[src/rtl/elevator_request_scheduler_if.sv]
// Bundle between the elevator request scheduler and its neighbours: raw
// buttons and controller status in, latched requests and target out.
// All signals are plain levels sampled on the rising clock edge; there is
// no valid/ready handshake. target_valid qualifies target_floor on every
// cycle and the consumer may sample both at any edge.
interface elevator_request_scheduler_if #(
    parameter int NUM_FLOORS = 16,
    parameter int FLOOR_W    = 4
);
    logic [NUM_FLOORS-1:0] floor_buttons;
    logic [FLOOR_W-1:0]    current_floor;
    logic                  door_open;
    logic [NUM_FLOORS-1:0] pending;
    logic [FLOOR_W-1:0]    target_floor;
    logic                  target_valid;
    logic                  dir_up;
    logic                  dir_down;
    logic [FLOOR_W:0]      request_count;

    // Button panel / elevator controller side
    modport master (
        output floor_buttons, current_floor, door_open,
        input  pending, target_floor, target_valid, dir_up, dir_down, request_count
    );

    // Scheduler side
    modport slave (
        input  floor_buttons, current_floor, door_open,
        output pending, target_floor, target_valid, dir_up, dir_down, request_count
    );
endinterface

[src/rtl/elevator_request_scheduler.sv]
// SCAN (collective) elevator request scheduler. Latches button presses as
// pending requests, clears them when the door opens at that floor, and
// steers the controller toward the next floor in the current sweep.
module elevator_request_scheduler #(
    parameter int NUM_FLOORS = 16,
    parameter int FLOOR_W    = 4
) (
    input  logic                        clk,
    input  logic                        reset,
    elevator_request_scheduler_if.slave bus
);

    typedef enum logic [1:0] {
        ST_IDLE = 2'd0,
        ST_UP   = 2'd1,
        ST_DOWN = 2'd2
    } state_t;

    state_t                state_q, state_d;
    logic [NUM_FLOORS-1:0] btn_q, btn_d;
    logic [NUM_FLOORS-1:0] pending_q, pending_d;
    logic [FLOOR_W:0]      request_count_q, request_count_d;
    logic [FLOOR_W-1:0]    target_floor_q, target_floor_d;
    logic                  target_valid_q, target_valid_d;
    logic                  dir_up_q, dir_up_d;
    logic                  dir_down_q, dir_down_d;

    logic [NUM_FLOORS-1:0] set_vec;
    logic [NUM_FLOORS-1:0] clr_vec;
    logic                  cf_valid;
    logic                  above, below, here;
    logic [FLOOR_W-1:0]    lowest_above, highest_below;
    logic [FLOOR_W-1:0]    dist_up, dist_down;
    logic                  prefer_up;

    // Rising-edge capture of buttons and pending-request bookkeeping; a clear
    // at the open-door floor overrides a simultaneous press there.
    always_comb begin
        btn_d    = bus.floor_buttons;
        set_vec  = bus.floor_buttons & ~btn_q;
        clr_vec  = '0;
        cf_valid = 1'b0;
        for (int i = 0; i < NUM_FLOORS; i++) begin
            if (bus.current_floor == FLOOR_W'(i)) begin
                cf_valid   = 1'b1;
                clr_vec[i] = bus.door_open;
            end
        end
        pending_d       = (pending_q | set_vec) & ~clr_vec;
        request_count_d = '0;
        for (int i = 0; i < NUM_FLOORS; i++) begin
            request_count_d = request_count_d + {{FLOOR_W{1'b0}}, pending_d[i]};
        end
    end

    // Summarise registered requests relative to the car: nearest above,
    // nearest below, and whether the current floor itself is requested.
    // An out-of-range floor is "no floor": everything pending counts as below.
    always_comb begin
        above         = 1'b0;
        below         = 1'b0;
        here          = 1'b0;
        lowest_above  = '0;
        highest_below = '0;
        for (int i = 0; i < NUM_FLOORS; i++) begin
            if (pending_q[i]) begin
                if (!cf_valid || (FLOOR_W'(i) < bus.current_floor)) begin
                    below         = 1'b1;
                    highest_below = FLOOR_W'(i);
                end else if (FLOOR_W'(i) > bus.current_floor) begin
                    if (!above) begin
                        lowest_above = FLOOR_W'(i);
                    end
                    above = 1'b1;
                end else begin
                    here = 1'b1;
                end
            end
        end
        dist_up   = lowest_above - bus.current_floor;
        dist_down = bus.current_floor - highest_below;
        prefer_up = (dist_up <= dist_down);
    end

    // Next-state: keep sweeping while requests remain ahead, reverse when
    // only requests behind remain, and from IDLE head to the nearer side.
    always_comb begin
        state_d = state_q;
        case (state_q)
            ST_IDLE: begin
                if (above && below) begin
                    state_d = prefer_up ? ST_UP : ST_DOWN;
                end else if (above) begin
                    state_d = ST_UP;
                end else if (below) begin
                    state_d = ST_DOWN;
                end else begin
                    state_d = ST_IDLE;
                end
            end
            ST_UP: begin
                if (!above) begin
                    state_d = below ? ST_DOWN : ST_IDLE;
                end
            end
            ST_DOWN: begin
                if (!below) begin
                    state_d = above ? ST_UP : ST_IDLE;
                end
            end
            default: state_d = ST_IDLE;
        endcase
    end

    // Outputs for the state being entered; target holds when not valid.
    always_comb begin
        target_floor_d = target_floor_q;
        target_valid_d = 1'b0;
        dir_up_d       = (state_d == ST_UP);
        dir_down_d     = (state_d == ST_DOWN);
        case (state_d)
            ST_UP: begin
                target_floor_d = lowest_above;
                target_valid_d = 1'b1;
            end
            ST_DOWN: begin
                target_floor_d = highest_below;
                target_valid_d = 1'b1;
            end
            default: begin
                if (here) begin
                    target_floor_d = bus.current_floor;
                    target_valid_d = 1'b1;
                end
            end
        endcase
    end

    // State and output registers; buttons held through reset are absorbed.
    always_ff @(posedge clk) begin
        btn_q <= btn_d;
        if (reset) begin
            state_q         <= ST_IDLE;
            pending_q       <= '0;
            request_count_q <= '0;
            target_floor_q  <= '0;
            target_valid_q  <= 1'b0;
            dir_up_q        <= 1'b0;
            dir_down_q      <= 1'b0;
        end else begin
            state_q         <= state_d;
            pending_q       <= pending_d;
            request_count_q <= request_count_d;
            target_floor_q  <= target_floor_d;
            target_valid_q  <= target_valid_d;
            dir_up_q        <= dir_up_d;
            dir_down_q      <= dir_down_d;
        end
    end

    assign bus.pending       = pending_q;
    assign bus.request_count = request_count_q;
    assign bus.target_floor  = target_floor_q;
    assign bus.target_valid  = target_valid_q;
    assign bus.dir_up        = dir_up_q;
    assign bus.dir_down      = dir_down_q;

endmodule
[src/flat_wrapper.sv]
// flat-port wrapper written by rule: the top's interface ports become plain ports
module elevator_request_scheduler_flat 
#(
    parameter int NUM_FLOORS = 16,
    parameter int FLOOR_W    = 4
)
  (clk, reset, bus_floor_buttons, bus_current_floor, bus_door_open, bus_pending, bus_target_floor, bus_target_valid, bus_dir_up, bus_dir_down, bus_request_count);
  elevator_request_scheduler_if #(.NUM_FLOORS(NUM_FLOORS), .FLOOR_W(FLOOR_W)) bus_i ();
  input  logic clk;
  input  logic reset;
  input wire logic [$bits(bus_i.floor_buttons)-1:0] bus_floor_buttons;
  input wire logic [$bits(bus_i.current_floor)-1:0] bus_current_floor;
  input wire logic [$bits(bus_i.door_open)-1:0] bus_door_open;
  output wire logic [$bits(bus_i.pending)-1:0] bus_pending;
  output wire logic [$bits(bus_i.target_floor)-1:0] bus_target_floor;
  output wire logic [$bits(bus_i.target_valid)-1:0] bus_target_valid;
  output wire logic [$bits(bus_i.dir_up)-1:0] bus_dir_up;
  output wire logic [$bits(bus_i.dir_down)-1:0] bus_dir_down;
  output wire logic [$bits(bus_i.request_count)-1:0] bus_request_count;
  assign bus_i.floor_buttons = bus_floor_buttons;
  assign bus_i.current_floor = bus_current_floor;
  assign bus_i.door_open = bus_door_open;
  assign bus_pending = bus_i.pending;
  assign bus_target_floor = bus_i.target_floor;
  assign bus_target_valid = bus_i.target_valid;
  assign bus_dir_up = bus_i.dir_up;
  assign bus_dir_down = bus_i.dir_down;
  assign bus_request_count = bus_i.request_count;
  elevator_request_scheduler #(.NUM_FLOORS(NUM_FLOORS), .FLOOR_W(FLOOR_W)) u_core (.clk(clk), .reset(reset), .bus(bus_i));
endmodule
[config.mk]
export PLATFORM = ihp-sg13g2
export DESIGN_NAME = elevator_request_scheduler_flat
export DESIGN_NICKNAME = d
export VERILOG_FILES = /design/src/rtl/elevator_request_scheduler_if.sv /design/src/rtl/elevator_request_scheduler.sv /design/src/flat_wrapper.sv
export SDC_FILE = /design/constraint.sdc
export NUM_CORES = 1
export LEC_CHECK = 0
export ABC_CLOCK_PERIOD_IN_PS = 4400
export BUFFER_PORTS_ARGS = -buffer_cell sg13g2_buf_2
export CAP_MARGIN = 20
export CORE_ASPECT_RATIO = 1.4
export CORE_UTILIZATION = 30
export DETAILED_ROUTE_END_ITERATION = 16
export PLACE_DENSITY = 0.55
export SYNTH_ARGS = -nofsm -noshare
export SYNTH_HDL_FRONTEND = slang
export SYNTH_SLANG_ARGS = --single-unit
[constraint.sdc]
create_clock -name clk -period 4.4 [get_ports clk]
set_input_delay 0.22 -clock clk [delete_from_list [all_inputs] [get_ports clk]]
set_output_delay 0.22 -clock clk [all_outputs]
set_load 0.02 [all_outputs]
; After elaboration in Yosys (flattened, before gate mapping)
; Index checks and enable logic that the tools add are counted.
; W data, S select, Z words.
[totals]
elab_cells = 358
register_bits = 46
input_bits = 23
output_inout_bits = 28
[op_classes]
addsub = 17
n_lt_le_gt_ge = 31
n_eq_ne = 19
mux = 257
reduce_logical = 21
bitwise_logic = 5
[op_table]
columns = cell, n
row1 = $mux W4, 88
row2 = $mux W1, 161
row3 = $add A5 B1 Y5, 14
row4 = $and A16 B16 Y16, 2
row5 = $eq A4 B4 Y1 const B, 8
row6 = $gt A4 B4 Y1 const A, 8
row7 = $not A16 Y16, 2
row8 = $lt A4 B4 Y1 const A, 7
row9 = $eq A4 B3 Y1 const B, 4
row10 = $gt A3 B4 Y1 const A, 4
row11 = $lt A3 B4 Y1 const A, 4
row12 = $or A16 B16 Y16, 1
row13 = $logic_or A1 B1 Y1, 15
row14 = $mux W2, 6
row15 = $eq A4 B2 Y1 const B, 2
row16 = $gt A2 B4 Y1 const A, 2
row17 = $lt A1 B4 Y1 const A, 2
row18 = $lt A2 B4 Y1 const A, 2
row19 = $pmux W4 S2, 1
row20 = $sub A4 B4 Y4, 2
row21 = $pmux W2 S3, 1
row22 = $eq A2 B1 Y1 const B, 2
row23 = $eq A2 B2 Y1 const B, 2
row24 = $eq A4 B1 Y1 const B, 1
row25 = 9 further kinds, 9

; Logic depth before layout (Yosys ltp)
; Gate-level depths: netlist of the first run.
[logic_depth]
depth_word = 85
depth_mapped = 17

; Worst setup path after synthesis of the first run
; No wires, ideal clock.
[synth_path]
path_type = input port to flip-flop
from = input bus_current_floor[2]
to = register u_core.target_floor_q[1], in the netlist u_core.bus.target_floor[1]
required_time_ns = 4.276
t_arrival_ns = 2.200
path_buffers = 1
stages = 14
slack_ns = 2.075
path_cell_list = buf_8 > or4_1 > a21oi_2 > a221oi_1 > or3_1 > a221oi_1 > and3_1 > a221oi_1 > a21o_1 > o21ai_1 > nand4_1 > a221oi_1 > or3_1 > o21ai_1
[synth_via]
elab_chain_len = 84
elab_cells_between_ends = 307
cone_classes = add/sub (2) / order compare (31) / eq/ne (17) / mux (238) / reduce/logical (19)
[synth_lines]
columns = element, line_no
row1 = start: declaration, flat_wrapper.sv:12  ; input wire logic [$bits(bus_i.current_floor)-1:0] bus_current_floor;
row2 = $logic_not A4 Y1, elevator_request_scheduler.sv:44  ; if (bus.current_floor == FLOOR_W'(i)) begin
row3 = $mux W1 (16 in a row), elevator_request_scheduler.sv:44
row4 = $logic_not A1 Y1, elevator_request_scheduler.sv:67  ; if (!cf_valid || (FLOOR_W'(i) < bus.current_floor)) begin
row5 = $logic_or A1 B1 Y1, elevator_request_scheduler.sv:67
row6 = $mux W4 or $mux W1 (tied branches), elevator_request_scheduler.sv:67
row7 = $mux W4 or $mux W1 (tied branches), elevator_request_scheduler.sv:66  ; if (pending_q[i]) begin
row8 = $mux W4, elevator_request_scheduler.sv:71  ; if (!above) begin
row9 = $mux W4, elevator_request_scheduler.sv:70  ; end else if (FLOOR_W'(i) > bus.current_floor) begin
row10 = [53 not listed], n/a
row11 = $mux W4, elevator_request_scheduler.sv:66
row12 = $sub A4 B4 Y4, elevator_request_scheduler.sv:80  ; dist_up = lowest_above - bus.current_floor;
row13 = $le A4 B4 Y1, elevator_request_scheduler.sv:82  ; prefer_up = (dist_up <= dist_down);
row14 = $mux W2, elevator_request_scheduler.sv:92  ; state_d = prefer_up ? ST_UP : ST_DOWN;
row15 = $mux W2, elevator_request_scheduler.sv:91  ; if (above && below) begin
row16 = $pmux W2 S3, elevator_request_scheduler.sv:89  ; case (state_q)
row17 = $eq A2 B2 Y1 or $eq A2 B1 Y1 (tied branches), elevator_request_scheduler.sv:121  ; case (state_d)
row18 = $pmux W4 S2 or $reduce_bool A3 Y1 (tied branches), n/a
row19 = end signal: assignment, elevator_request_scheduler.sv:154  ; target_floor_q <= target_floor_d;
row20 = end: declaration, elevator_request_scheduler.sv:23  ; logic [FLOOR_W-1:0] target_floor_q, target_floor_d;
; Parallel ways exist; a longest one is shown, timed or not.
; A chain may end at the register's enable or synchronous reset.

; Worst setup path in the final report of the first run
[layout_path]
from = input bus_current_floor[0]
to = register u_core.target_floor_q[1], in the netlist u_core.bus.target_floor[1]
; The elaborated chain is that of the path after synthesis.

==> results of run 1 <==
-- cell usage after synthesis, drive strengths merged --
library cell,instances,share of area [%]
o21ai,61,7.1
nand2,47,4.4
xor2,6,1.1
inv,31,2.2
xnor2,16,3.0
and4,4,0.74
nand2b,21,2.4
nand3b,1,0.16
nand4,6,0.84
buf,51,7.1
mux4,1,0.49
mux2,7,1.6
nor3,25,3.2
nor2,56,5.2
a221oi,23,4.3
or3,9,1.5
or4,2,0.37
a21oi,52,6.2
tiehi,1,0.093
nand3,29,3.4
and2,38,4.4
and3,4,0.65
or2,17,2.0
nor2b,12,1.4
dfrbpq,44,28
a22oi,21,2.9
nor4,8,1.3
a21o,28,4.6
-- layout make-up --
type / count / share of cell area, %
clock buffer: 9 / 2.48
clock inverter: 4 / 0.254
inverter: 31 / 2.01
multi-input combinational: 494 / 57.5
sequential: 44 / 25.2
tie: 44 / 3.73
timing repair buffer: 92 / 8.85
-- metal layers --
metal	wire, um	up-vias	GRT usage (%)
Metal4	1860	0	0.584
Metal1	-	2357	-
Metal5	0	-	0
Metal2	11300	2198	20.3
Metal3	7400	283	9.22
-- worst max-delay path by stage --
stage,startpoint,end,cells past startpoint
6_report,bus_current_floor[0],u_core.bus.target_floor[1]$_SDFFE_PP0P_,18
5_1_grt,bus_current_floor[0],u_core.bus.target_floor[1]$_SDFFE_PP0P_,18
4_1_cts,bus_current_floor[0],u_core.bus.target_floor[1]$_SDFFE_PP0P_,18
3_5_place_dp,bus_current_floor[0],u_core.bus.target_floor[1]$_SDFFE_PP0P_,18
3_3_place_gp,bus_current_floor[0],u_core.bus.target_floor[1]$_SDFFE_PP0P_,18
2_1_floorplan,bus_current_floor[2],u_core.bus.target_floor[1]$_SDFFE_PP0P_,14
-- registers in the layout (all words and copies together), names as in the netlist --
signal / flops
u_core.bus.target_valid: 1
u_core.bus.request_count: 5
u_core.bus.target_floor: 4
u_core.state_q: 1
u_core.bus.dir_down: 1
u_core.bus.pending: 16
u_core.btn_q: 16
-- where the power goes --
group          switching (mW)  total (mW)  internal, mW
clock                   0.118       0.273         0.153
sequential             0.0265       0.634         0.607
combinational           0.340       0.558         0.218
total                   0.485        1.46         0.978
-- per-stage QoR --
step / total power [mW] / hold slack [ps] / std cells / instance area [um^2]
finish: 1.46 / 135 / 718 / 8570
detailed placement: 1.19 / 318 / 705 / 8340
CTS: 1.47 / 121 / 718 / 8570
floorplan: 1.05 / 252 / 664 / 8130
global route: 1.56 / 112 / 718 / 8570
global placement: 1.18 / 317 / 705 / 8340
-- kinds of logic (layout without fill, tap and decap cells) --
group | after synthesis | in the layout
simple gates | 279 | 279
compound gates | 185 | 185
buf+inv | 82 | 136
flops | 44 | 44
xor+xnor | 22 | 22
mux | 8 | 8
other cells | 1 | 44
==> metrics.txt, run 1 <==
run status finished clean; Reg2Reg Depth 13; Power Dens Cells ~170 nW/um^2; Hold Buf Count CTS 0; setup TNS 0 ps; final core utilization about a third; slowest CP cell a221oi_1; Max IR drop VDD between 0.002 and 0.0025 V; drt total wl between 20000 and 25000 um; Slew @ Worst Pin about 400 ps; synth-to-layout area growth 9.63%; CP Data Arrival Time roughly 3300 ps; DIE HEIGHT approximately 230 um; CTS buffer count 9; Final Net Count approximately 740; # IOs 51; Mapped Cells approximately 620; CTS tree done; Tapcells 0; Synth Warn # 1; Final Hold Fails 0; clock transition at the registers of the reported paths ~40 ps; post-CTS sizing 0; H-Tree Depth 3; initial antenna violation count 0; most frequent cells in the layout o21ai_1 (61), nor2_1 (56), buf_2 (50), a21oi_1 (49), nand2_1 (47); gpl congestion approximately 0.50; Row Count 50; unrepaired setup endpoints after global routing no; gr ovfl total 0; Max Freq around 0.31 GHz; Buffers on Ports 50; post-synthesis compound-gate area fraction between 20% and 30%; post-layout min period about 3200 ps; dpl ws roughly 1100 ps; worst-path cell chain buf_2 > buf_1 > buf_1 > buf_1 > and2_1 > buf_1 > a21oi_1 > nor4_1 > or3_1 > a221oi_1 > and2_1 > a221oi_1 > o21ai_1 > o21ai_1 > nand4_1 > a221oi_1 > or3_1 > o21ai_1; Die W roughly 170 um; clock buffer depth 2; ANT cells 0; Setup crit end kind flip-flop; HPWL Detailed roughly 17000 um; Tot GR Track Use slightly above 7%; maxcap violations 0; flop2flop setup slack roughly 1600 ps; clk sink count between 40 and 50; initial detailed-routing violation count between 400 and 500; CP top delay family compound AO/OA/AOI/OAI gates; simple-gate share of the synthesized area about a third; Residual DRC 0; final-layout fill cell count around 1800; FF-to-FF Start u_core.bus.pending[13]$_SDFF_PP0_; max-fanout violation count 0; cell mode on critical path buf_1; postcts setup bufs 0; WP data required around 4500 ps; FF+latch count, synth 44; setup ws final between 1000 and 1500 ps; critical path buffer and inverter count 5; commonest non-fill, non-tap cell in the layout o21ai_1; hold path startpoint bus_floor_buttons[13]; CP max stage delay roughly 350 ps; Post-Route Skew between 6 and 7 ps; via/cell ratio 6.74; hold path endpoint u_core.btn_q[13]$_DFF_P_; Synth cell types 36; Final Slew Violations 0; Worst R2R End u_core.bus.target_floor[1]$_SDFFE_PP0P_; Starting Density between 30 and 40%; Worst-Skew Late Latency ~180 ps; post-route ant nets 0; post-synthesis xor/xnor area fraction between 4 and 5%; largest net degree at the start of global routing 9; leak pwr between 1000 and 1500 nW; full die area roughly 39000 um^2; Critical Path Start Type primary input; largest family of logic cells by synthesized area simple AND/OR/NAND/NOR gates; Setup Viol. Count Final 0; drt pass-1 iters 5; hold path depth 1; Avg Cell Area, Syn between 10 and 15 um^2; Vias 4838; Setup CP Type in2reg; Synth Cell Area 7820 um^2; normalized max-slew margin 84.0%; hold crit path type in2reg; register area roughly 2200 um^2; Crit Path Max Fanout 8; first-pass GRT wire length 31600 um; Core Footprint between 20000 and 30000 um^2; vias in the first global route 4547; DR WL/cell 28.7 um; Seq/Total Area, Yosys between 20% and 30%; Final period util between 70% and 80%; clock tree root driver cell buf_8; mux cell area share after synthesis under 10%; share of cells above drive strength 1 a little under a tenth; footprint of the multi-input gates slightly below 5000 um^2
Note: power is estimated with default switching activity, not from simulation.
==> run 2, diff against run 1 <==
- ABC_CLOCK_PERIOD_IN_PS: 4400 -> 3100
- clock period: 4.4 -> 3.1 ns (I/O delays scaled with it)
==> run 2 against run 1 <==
  * Worst hold slack got worse by 60 ps
  * Critical path type unchanged
  * Core utilization is 0.18 points higher
  * First-iteration DRC count is 13% higher
  * Critical endpoint unchanged
  * Critical path depth is 2 lower
  * Sequential power grew 42%
  * Flip-flop and latch count unchanged
==> metrics.txt, run 2 (synthesis results as in run 1) <==
via/cell ratio 6.66 (-1.1%); Buffers on Ports 50 (unchanged); worst-path cell chain buf_2 > buf_1 > nor2_1 > buf_1 > nand3_1 > a21oi_1 > or3_1 > a22oi_1 > and2_1 > a221oi_1 > o21ai_1 > o21ai_1 > nand4_1 > a221oi_1 > or3_1 > o21ai_1; full die area 38700 um^2 (unchanged); ANT cells 0 (unchanged); clock tree root driver cell buf_8; hold path endpoint u_core.btn_q[1]$_DFF_P_; gpl congestion 0.496 (-0.26%); max-fanout violation count 0 (unchanged); overall power 2.07 mW (+41%); leak pwr 1080 nW (-0.28%); hold slack final 74.7 ps (-60.0 ps); Crit Path Max Fanout 8 (unchanged); Setup Viol. Count Final 0 (unchanged); hold path startpoint bus_floor_buttons[1]; Max IR drop VDD 0.00373 V (+77%); CTS tree done; Final period util between 90 and 100%; clk sink count 44 (unchanged); share of cells above drive strength 1 10.2% (+0.78 points); synth-to-layout area growth 10.2%; hold crit path type in2reg; Final Hold Fails 0 (unchanged); Tapcells 0 (unchanged); postcts setup bufs 0 (unchanged); hold path depth 1 (unchanged); Core Footprint 25700 um^2 (unchanged); drt total wl 20400 um (-1.2%); slowest CP cell a221oi_1; drt pass-1 iters 4 (-1); Die W 171 um (unchanged); run status finished clean; normalized max-slew margin 84.0% (about the same); largest net degree at the start of global routing 9 (unchanged); Reg2Reg Depth 14 (+1); vias in the first global route 4445 (-2.2%); CP max stage delay 350 ps (about the same); Final Net Count 743 (+0.54%); WP data required 3150 ps (-1300 ps); DIE HEIGHT 226 um (unchanged); CP Data Arrival Time 2880 ps (-400 ps); post-layout min period around 2800 ps; Final Slew Violations 0 (unchanged); initial antenna violation count 0 (unchanged); critical path buffer and inverter count 3 (-2); Critical Path Start Type primary input; Max Freq between 0.3 and 0.4 GHz; Residual DRC 0 (unchanged); Post-Route Skew 7.37 ps (+1.36 ps); Hold Buf Count CTS 0 (unchanged); gr ovfl total 0 (unchanged); first-pass GRT wire length 31100 um (-1.6%); commonest non-fill, non-tap cell in the layout o21ai_1; Worst R2R End u_core.bus.target_floor[1]$_SDFFE_PP0P_; # IOs 51 (unchanged); Starting Density 30.4% (unchanged); initial detailed-routing violation count 463 (+13%); Setup CP Type in2reg; CTS buffer count 9 (unchanged); Slew @ Worst Pin 401 ps (-1.32 ps); most frequent cells in the layout o21ai_1 (61), nor2_1 (56), buf_2 (55), a21oi_1 (49), nand2_1 (47); Setup crit end kind flip-flop; Tot GR Track Use 7.14% (-0.095 points); flop2flop setup slack 390 ps (-1170 ps); cell mode on critical path o21ai_1; DR WL/cell 28.2 um (-1.8%); H-Tree Depth 3 (unchanged); CP top delay family compound AO/OA/AOI/OAI gates; unrepaired setup endpoints after global routing no; HPWL Detailed 16900 um (-0.55%); Row Count 50 (unchanged); Vias 4811 (-0.56%); post-route ant nets 0 (unchanged); FF-to-FF Start u_core.bus.pending[11]$_SDFF_PP0_; clock transition at the registers of the reported paths 30 ps (about the same); Power Dens Cells 240 nW/um^2 (+40%); setup TNS 0 ps (unchanged); maxcap violations 0 (unchanged); clock buffer depth 2 (unchanged); Worst-Skew Late Latency 180 ps (about the same)
run 2: cell types whose count changed in the layout (fill, tap and decap cells not counted):
cell,before,now
nor3_2,3,4
buf_2,50,55
nor3_1,22,21
buf_1,42,41
run 2: worst max-delay path by stage:
stage                          from                                       to  slack (ps)  depth (start not counted)
6_report       bus_current_floor[2]  u_core.bus.target_floor[1]$_SDFFE_PP0P_         270                         16
5_1_grt        bus_current_floor[2]  u_core.bus.target_floor[1]$_SDFFE_PP0P_          20                         16
4_1_cts        bus_current_floor[2]  u_core.bus.target_floor[1]$_SDFFE_PP0P_         230                         15
3_5_place_dp   bus_current_floor[2]  u_core.bus.target_floor[1]$_SDFFE_PP0P_          30                         15
3_3_place_gp   bus_current_floor[2]  u_core.bus.target_floor[1]$_SDFFE_PP0P_          50                         15
2_1_floorplan  bus_current_floor[2]  u_core.bus.target_floor[1]$_SDFFE_PP0P_         840                         14
run 2: stage by stage:
step	std cells	area (um^2)	setup slack, ps	utilization, %
CTS	722	8610	233	33.5
detailed placement	709	8370	33.4	32.6
global route	722	8610	24.8	33.6
floorplan	664	8130	840	-
finish	722	8610	275	33.6
global placement	709	8370	50.7	32.6
run 2: per-layer routing:
| layer | track usage [%] | up-vias | share of wire (%) | wire, um |
|---|---|---|---|---|
| Metal1 | - | 2371 | - | - |
| Metal2 | 20.1 | 2185 | 56 | 11500 |
| Metal3 | 9.12 | 250 | 37 | 7460 |
| Metal4 | 0.481 | 5 | 7.0 | 1420 |
| Metal5 | 0 | - | 0.084 | 17 |
run 2: what timing repair did:
item | in CTS | in global routing
setup endpoints to repair | 0 | 1
endpoints found under the hold margin | 0 | 0
gates resized for setup | 0 | 1
run 2: cell type report:
| class | instances | area, um^2 |
|---|---|---|
| Clock inverter | 4 | 21.8 |
| Fill cell | 1794 | 17100 |
| Inverter | 31 | 172 |
| Multi-Input combinational cell | 494 | 4940 |
| Clock buffer | 9 | 212 |
| Sequential cell | 44 | 2160 |
| Tie cell | 44 | 319 |
| Timing Repair Buffer | 96 | 797 |
run 2: report_power, final:
part           switching, mW  internal, mW  total, mW
clock network          0.157         0.217      0.375
logic                  0.483         0.311      0.794
registers             0.0375         0.862      0.900
==> run 3, diff against run 2 <==
- CORE_UTILIZATION: 30 -> 35
- PLACE_DENSITY: 0.55 -> 0.61
==> run 3 against run 2 <==
  * Setup slack improved by 34 ps
  * Worst hold slack got worse by 4.1 ps
  * Non-clock buffer count increased by 4
  * Critical path depth increased by 1
  * Power decreased by 0.51%
  * Flip-flop and latch count unchanged
  * Via count increased by 0.75%
  * Sequential power about the same
  * Core utilization increased by 5.9 points
  * First-iteration DRC count decreased by 30%
  * Combinational power decreased by 0.5%
==> metrics.txt, run 3 (synthesis results as in run 1) <==
Crit Path Max Fanout 8 (unchanged); Power Dens Cells 238 nW/um^2 (-0.70%); post-CTS sizing 0 (unchanged); slowest CP cell a221oi_1; worst-path cell chain buf_2 > buf_2 > buf_1 > nand2_1 > buf_1 > a21oi_1 > o21ai_1 > a21oi_1 > o21ai_1 > o21ai_1 > a21oi_1 > a21o_1 > o21ai_1 > nand4_1 > a221oi_1 > or3_1 > o21ai_1; DR WL/cell 27.6 um (-2.1%); gr ovfl total 0 (unchanged); H-Tree Depth 3 (unchanged); post-route ant nets 0 (unchanged); Post-Route Skew 3.11 ps (-4.26 ps); via/cell ratio 6.68 (+0.19%); Core Footprint 21900 um^2 (-15%); initial detailed-routing violation count 324 (-30%); post-layout min period 2790 ps (-34.0 ps); # IOs 51 (unchanged); Tot GR Track Use 7.91% (+0.77 points); ANT cells 0 (unchanged); DIE HEIGHT 212 um (-6.3%); Tapcells 0 (unchanged); vias in the first global route 4498 (+1.2%); Metal4 usage 0.857% (+0.38 points); Cell Count, Final, Fillers Out 726 (+0.55%); setup TNS 0 ps (unchanged); Final Slew Violations 0 (unchanged); leak pwr 847 nW (-22%); cell mode on critical path o21ai_1; Critical Path Start Type primary input; busiest grt layer Metal2; HPWL Detailed 16800 um (-0.95%); run status finished clean; Vias 4847 (+0.75%); postcts setup bufs 0 (unchanged); hold slack final 70.5 ps (-4.12 ps); share of cells above drive strength 1 9.64% (-0.61 points); cell count after placement 713 (+0.56%); hold crit path type in2reg; Final Hold Fails 0 (unchanged); drt pass-1 iters 5 (+1); Metal3 Usage GRT 9.65% (+0.53 points); Residual DRC 0 (unchanged); first-pass GRT wire length 30900 um (-0.69%); Max IR drop VDD 0.00391 V (+4.8%); critical path buffer and inverter count 4 (+1); Hold Buf Count CTS 0 (unchanged); clock transition at the registers of the reported paths 30 ps (about the same); final-layout fill cell count 1465 (-18%); Setup Viol. Count Final 0 (unchanged); maxcap violations 0 (unchanged); Final period util 90.0% (-1.1 points); Row Count 46 (-8.0%); Worst-Skew Late Latency 180 ps (about the same); Design Area, Final 8630 um^2 (+0.19%); synth-to-layout area growth 10.4%; Setup CP Type in2reg; normalized max-slew margin 85.8% (+1.8 points); most frequent cells in the layout o21ai_1 (61), nor2_1 (56), buf_2 (52), a21oi_1 (49), buf_1 (48); clock buffer depth 2 (unchanged); gpl congestion 0.504 (+1.6%); Max Freq 0.358 GHz (+1.2%); Setup crit end kind flip-flop; initial antenna violation count 0 (unchanged); drt total wl 20000 um (-1.6%); CP top delay family compound AO/OA/AOI/OAI gates; clock tree root driver cell buf_8; CTS buffer count 9 (unchanged); Starting Density 35.7% (+5.3 points); commonest non-fill, non-tap cell in the layout o21ai_1; Die W 161 um (-5.9%); CP max stage delay 330 ps (-20 ps); CP Data Arrival Time 2850 ps (-30 ps); clk sink count 44 (unchanged); Buffers on Ports 50 (unchanged); unrepaired setup endpoints after global routing no; largest net degree at the start of global routing 9 (unchanged); full die area 34200 um^2 (-12%); Area after DPL 8400 um^2 (+0.28%); WP data required 3160 ps (about the same); CTS tree done; max-fanout violation count 0 (unchanged); Final Net Count 747 (+0.54%); Slew @ Worst Pin 356 ps (-45.1 ps); Metal2 GRT Util 22.8% (+2.7 points)
## run 3: worst register-to-register path, delay by kind of cell, from the launching register on
kind	cells	stage delay (ps)
AOI/OAI and AO/OA	7	1050
and+or+nand+nor	5	840
buffers and inverters	2	330
DFF	1	210
xor gates and xnor gates	1	210
## run 3: worst paths after layout
kind                                            from                                       to  slack [ps]  depth (start not counted)
max                             bus_current_floor[3]  u_core.bus.target_floor[1]$_SDFFE_PP0P_         310                         17
min                            bus_floor_buttons[11]                 u_core.btn_q[11]$_DFF_P_          70                          1
max reg2reg         u_core.bus.pending[8]$_SDFF_PP0_  u_core.bus.target_floor[1]$_SDFFE_PP0P_         350                         15
min reg2reg  u_core.bus.target_floor[2]$_SDFFE_PP0P_  u_core.bus.target_floor[2]$_SDFFE_PP0P_         340                          2
## run 3: power breakdown
part	switching (mW)	internal (mW)
clock	0.153	0.217
sequential	0.0353	0.862
combinational	0.478	0.311
## run 3: layout make-up
cell class | count | area [um^2] | area share (%)
Clock buffer | 9 | 212 | 2.46
Clock inverter | 4 | 21.8 | 0.252
Inverter | 31 | 172 | 2.00
Multi-Input combinational cell | 494 | 4930 | 57.1
Sequential cell | 44 | 2160 | 25.0
Tie cell | 44 | 319 | 3.70
Timing Repair Buffer | 100 | 820 | 9.50
## run 3: stage by stage
step / total power, mW / util, % / worst slack (ps)
after global routing: 2.18 / 39.5 / 102
after detailed placement: 1.69 / 38.4 / 189
final: 2.06 / 39.5 / 309
after floorplan: 1.49 / - / 840
after CTS: 2.07 / 39.5 / 350
after global placement: 1.67 / 38.4 / 271
## run 3: layer usage
metal   share of wire (%)  wire (um)
Metal5               0.23         46
Metal4                8.0       1590
Metal3                 35       7030
Metal2                 57      11400
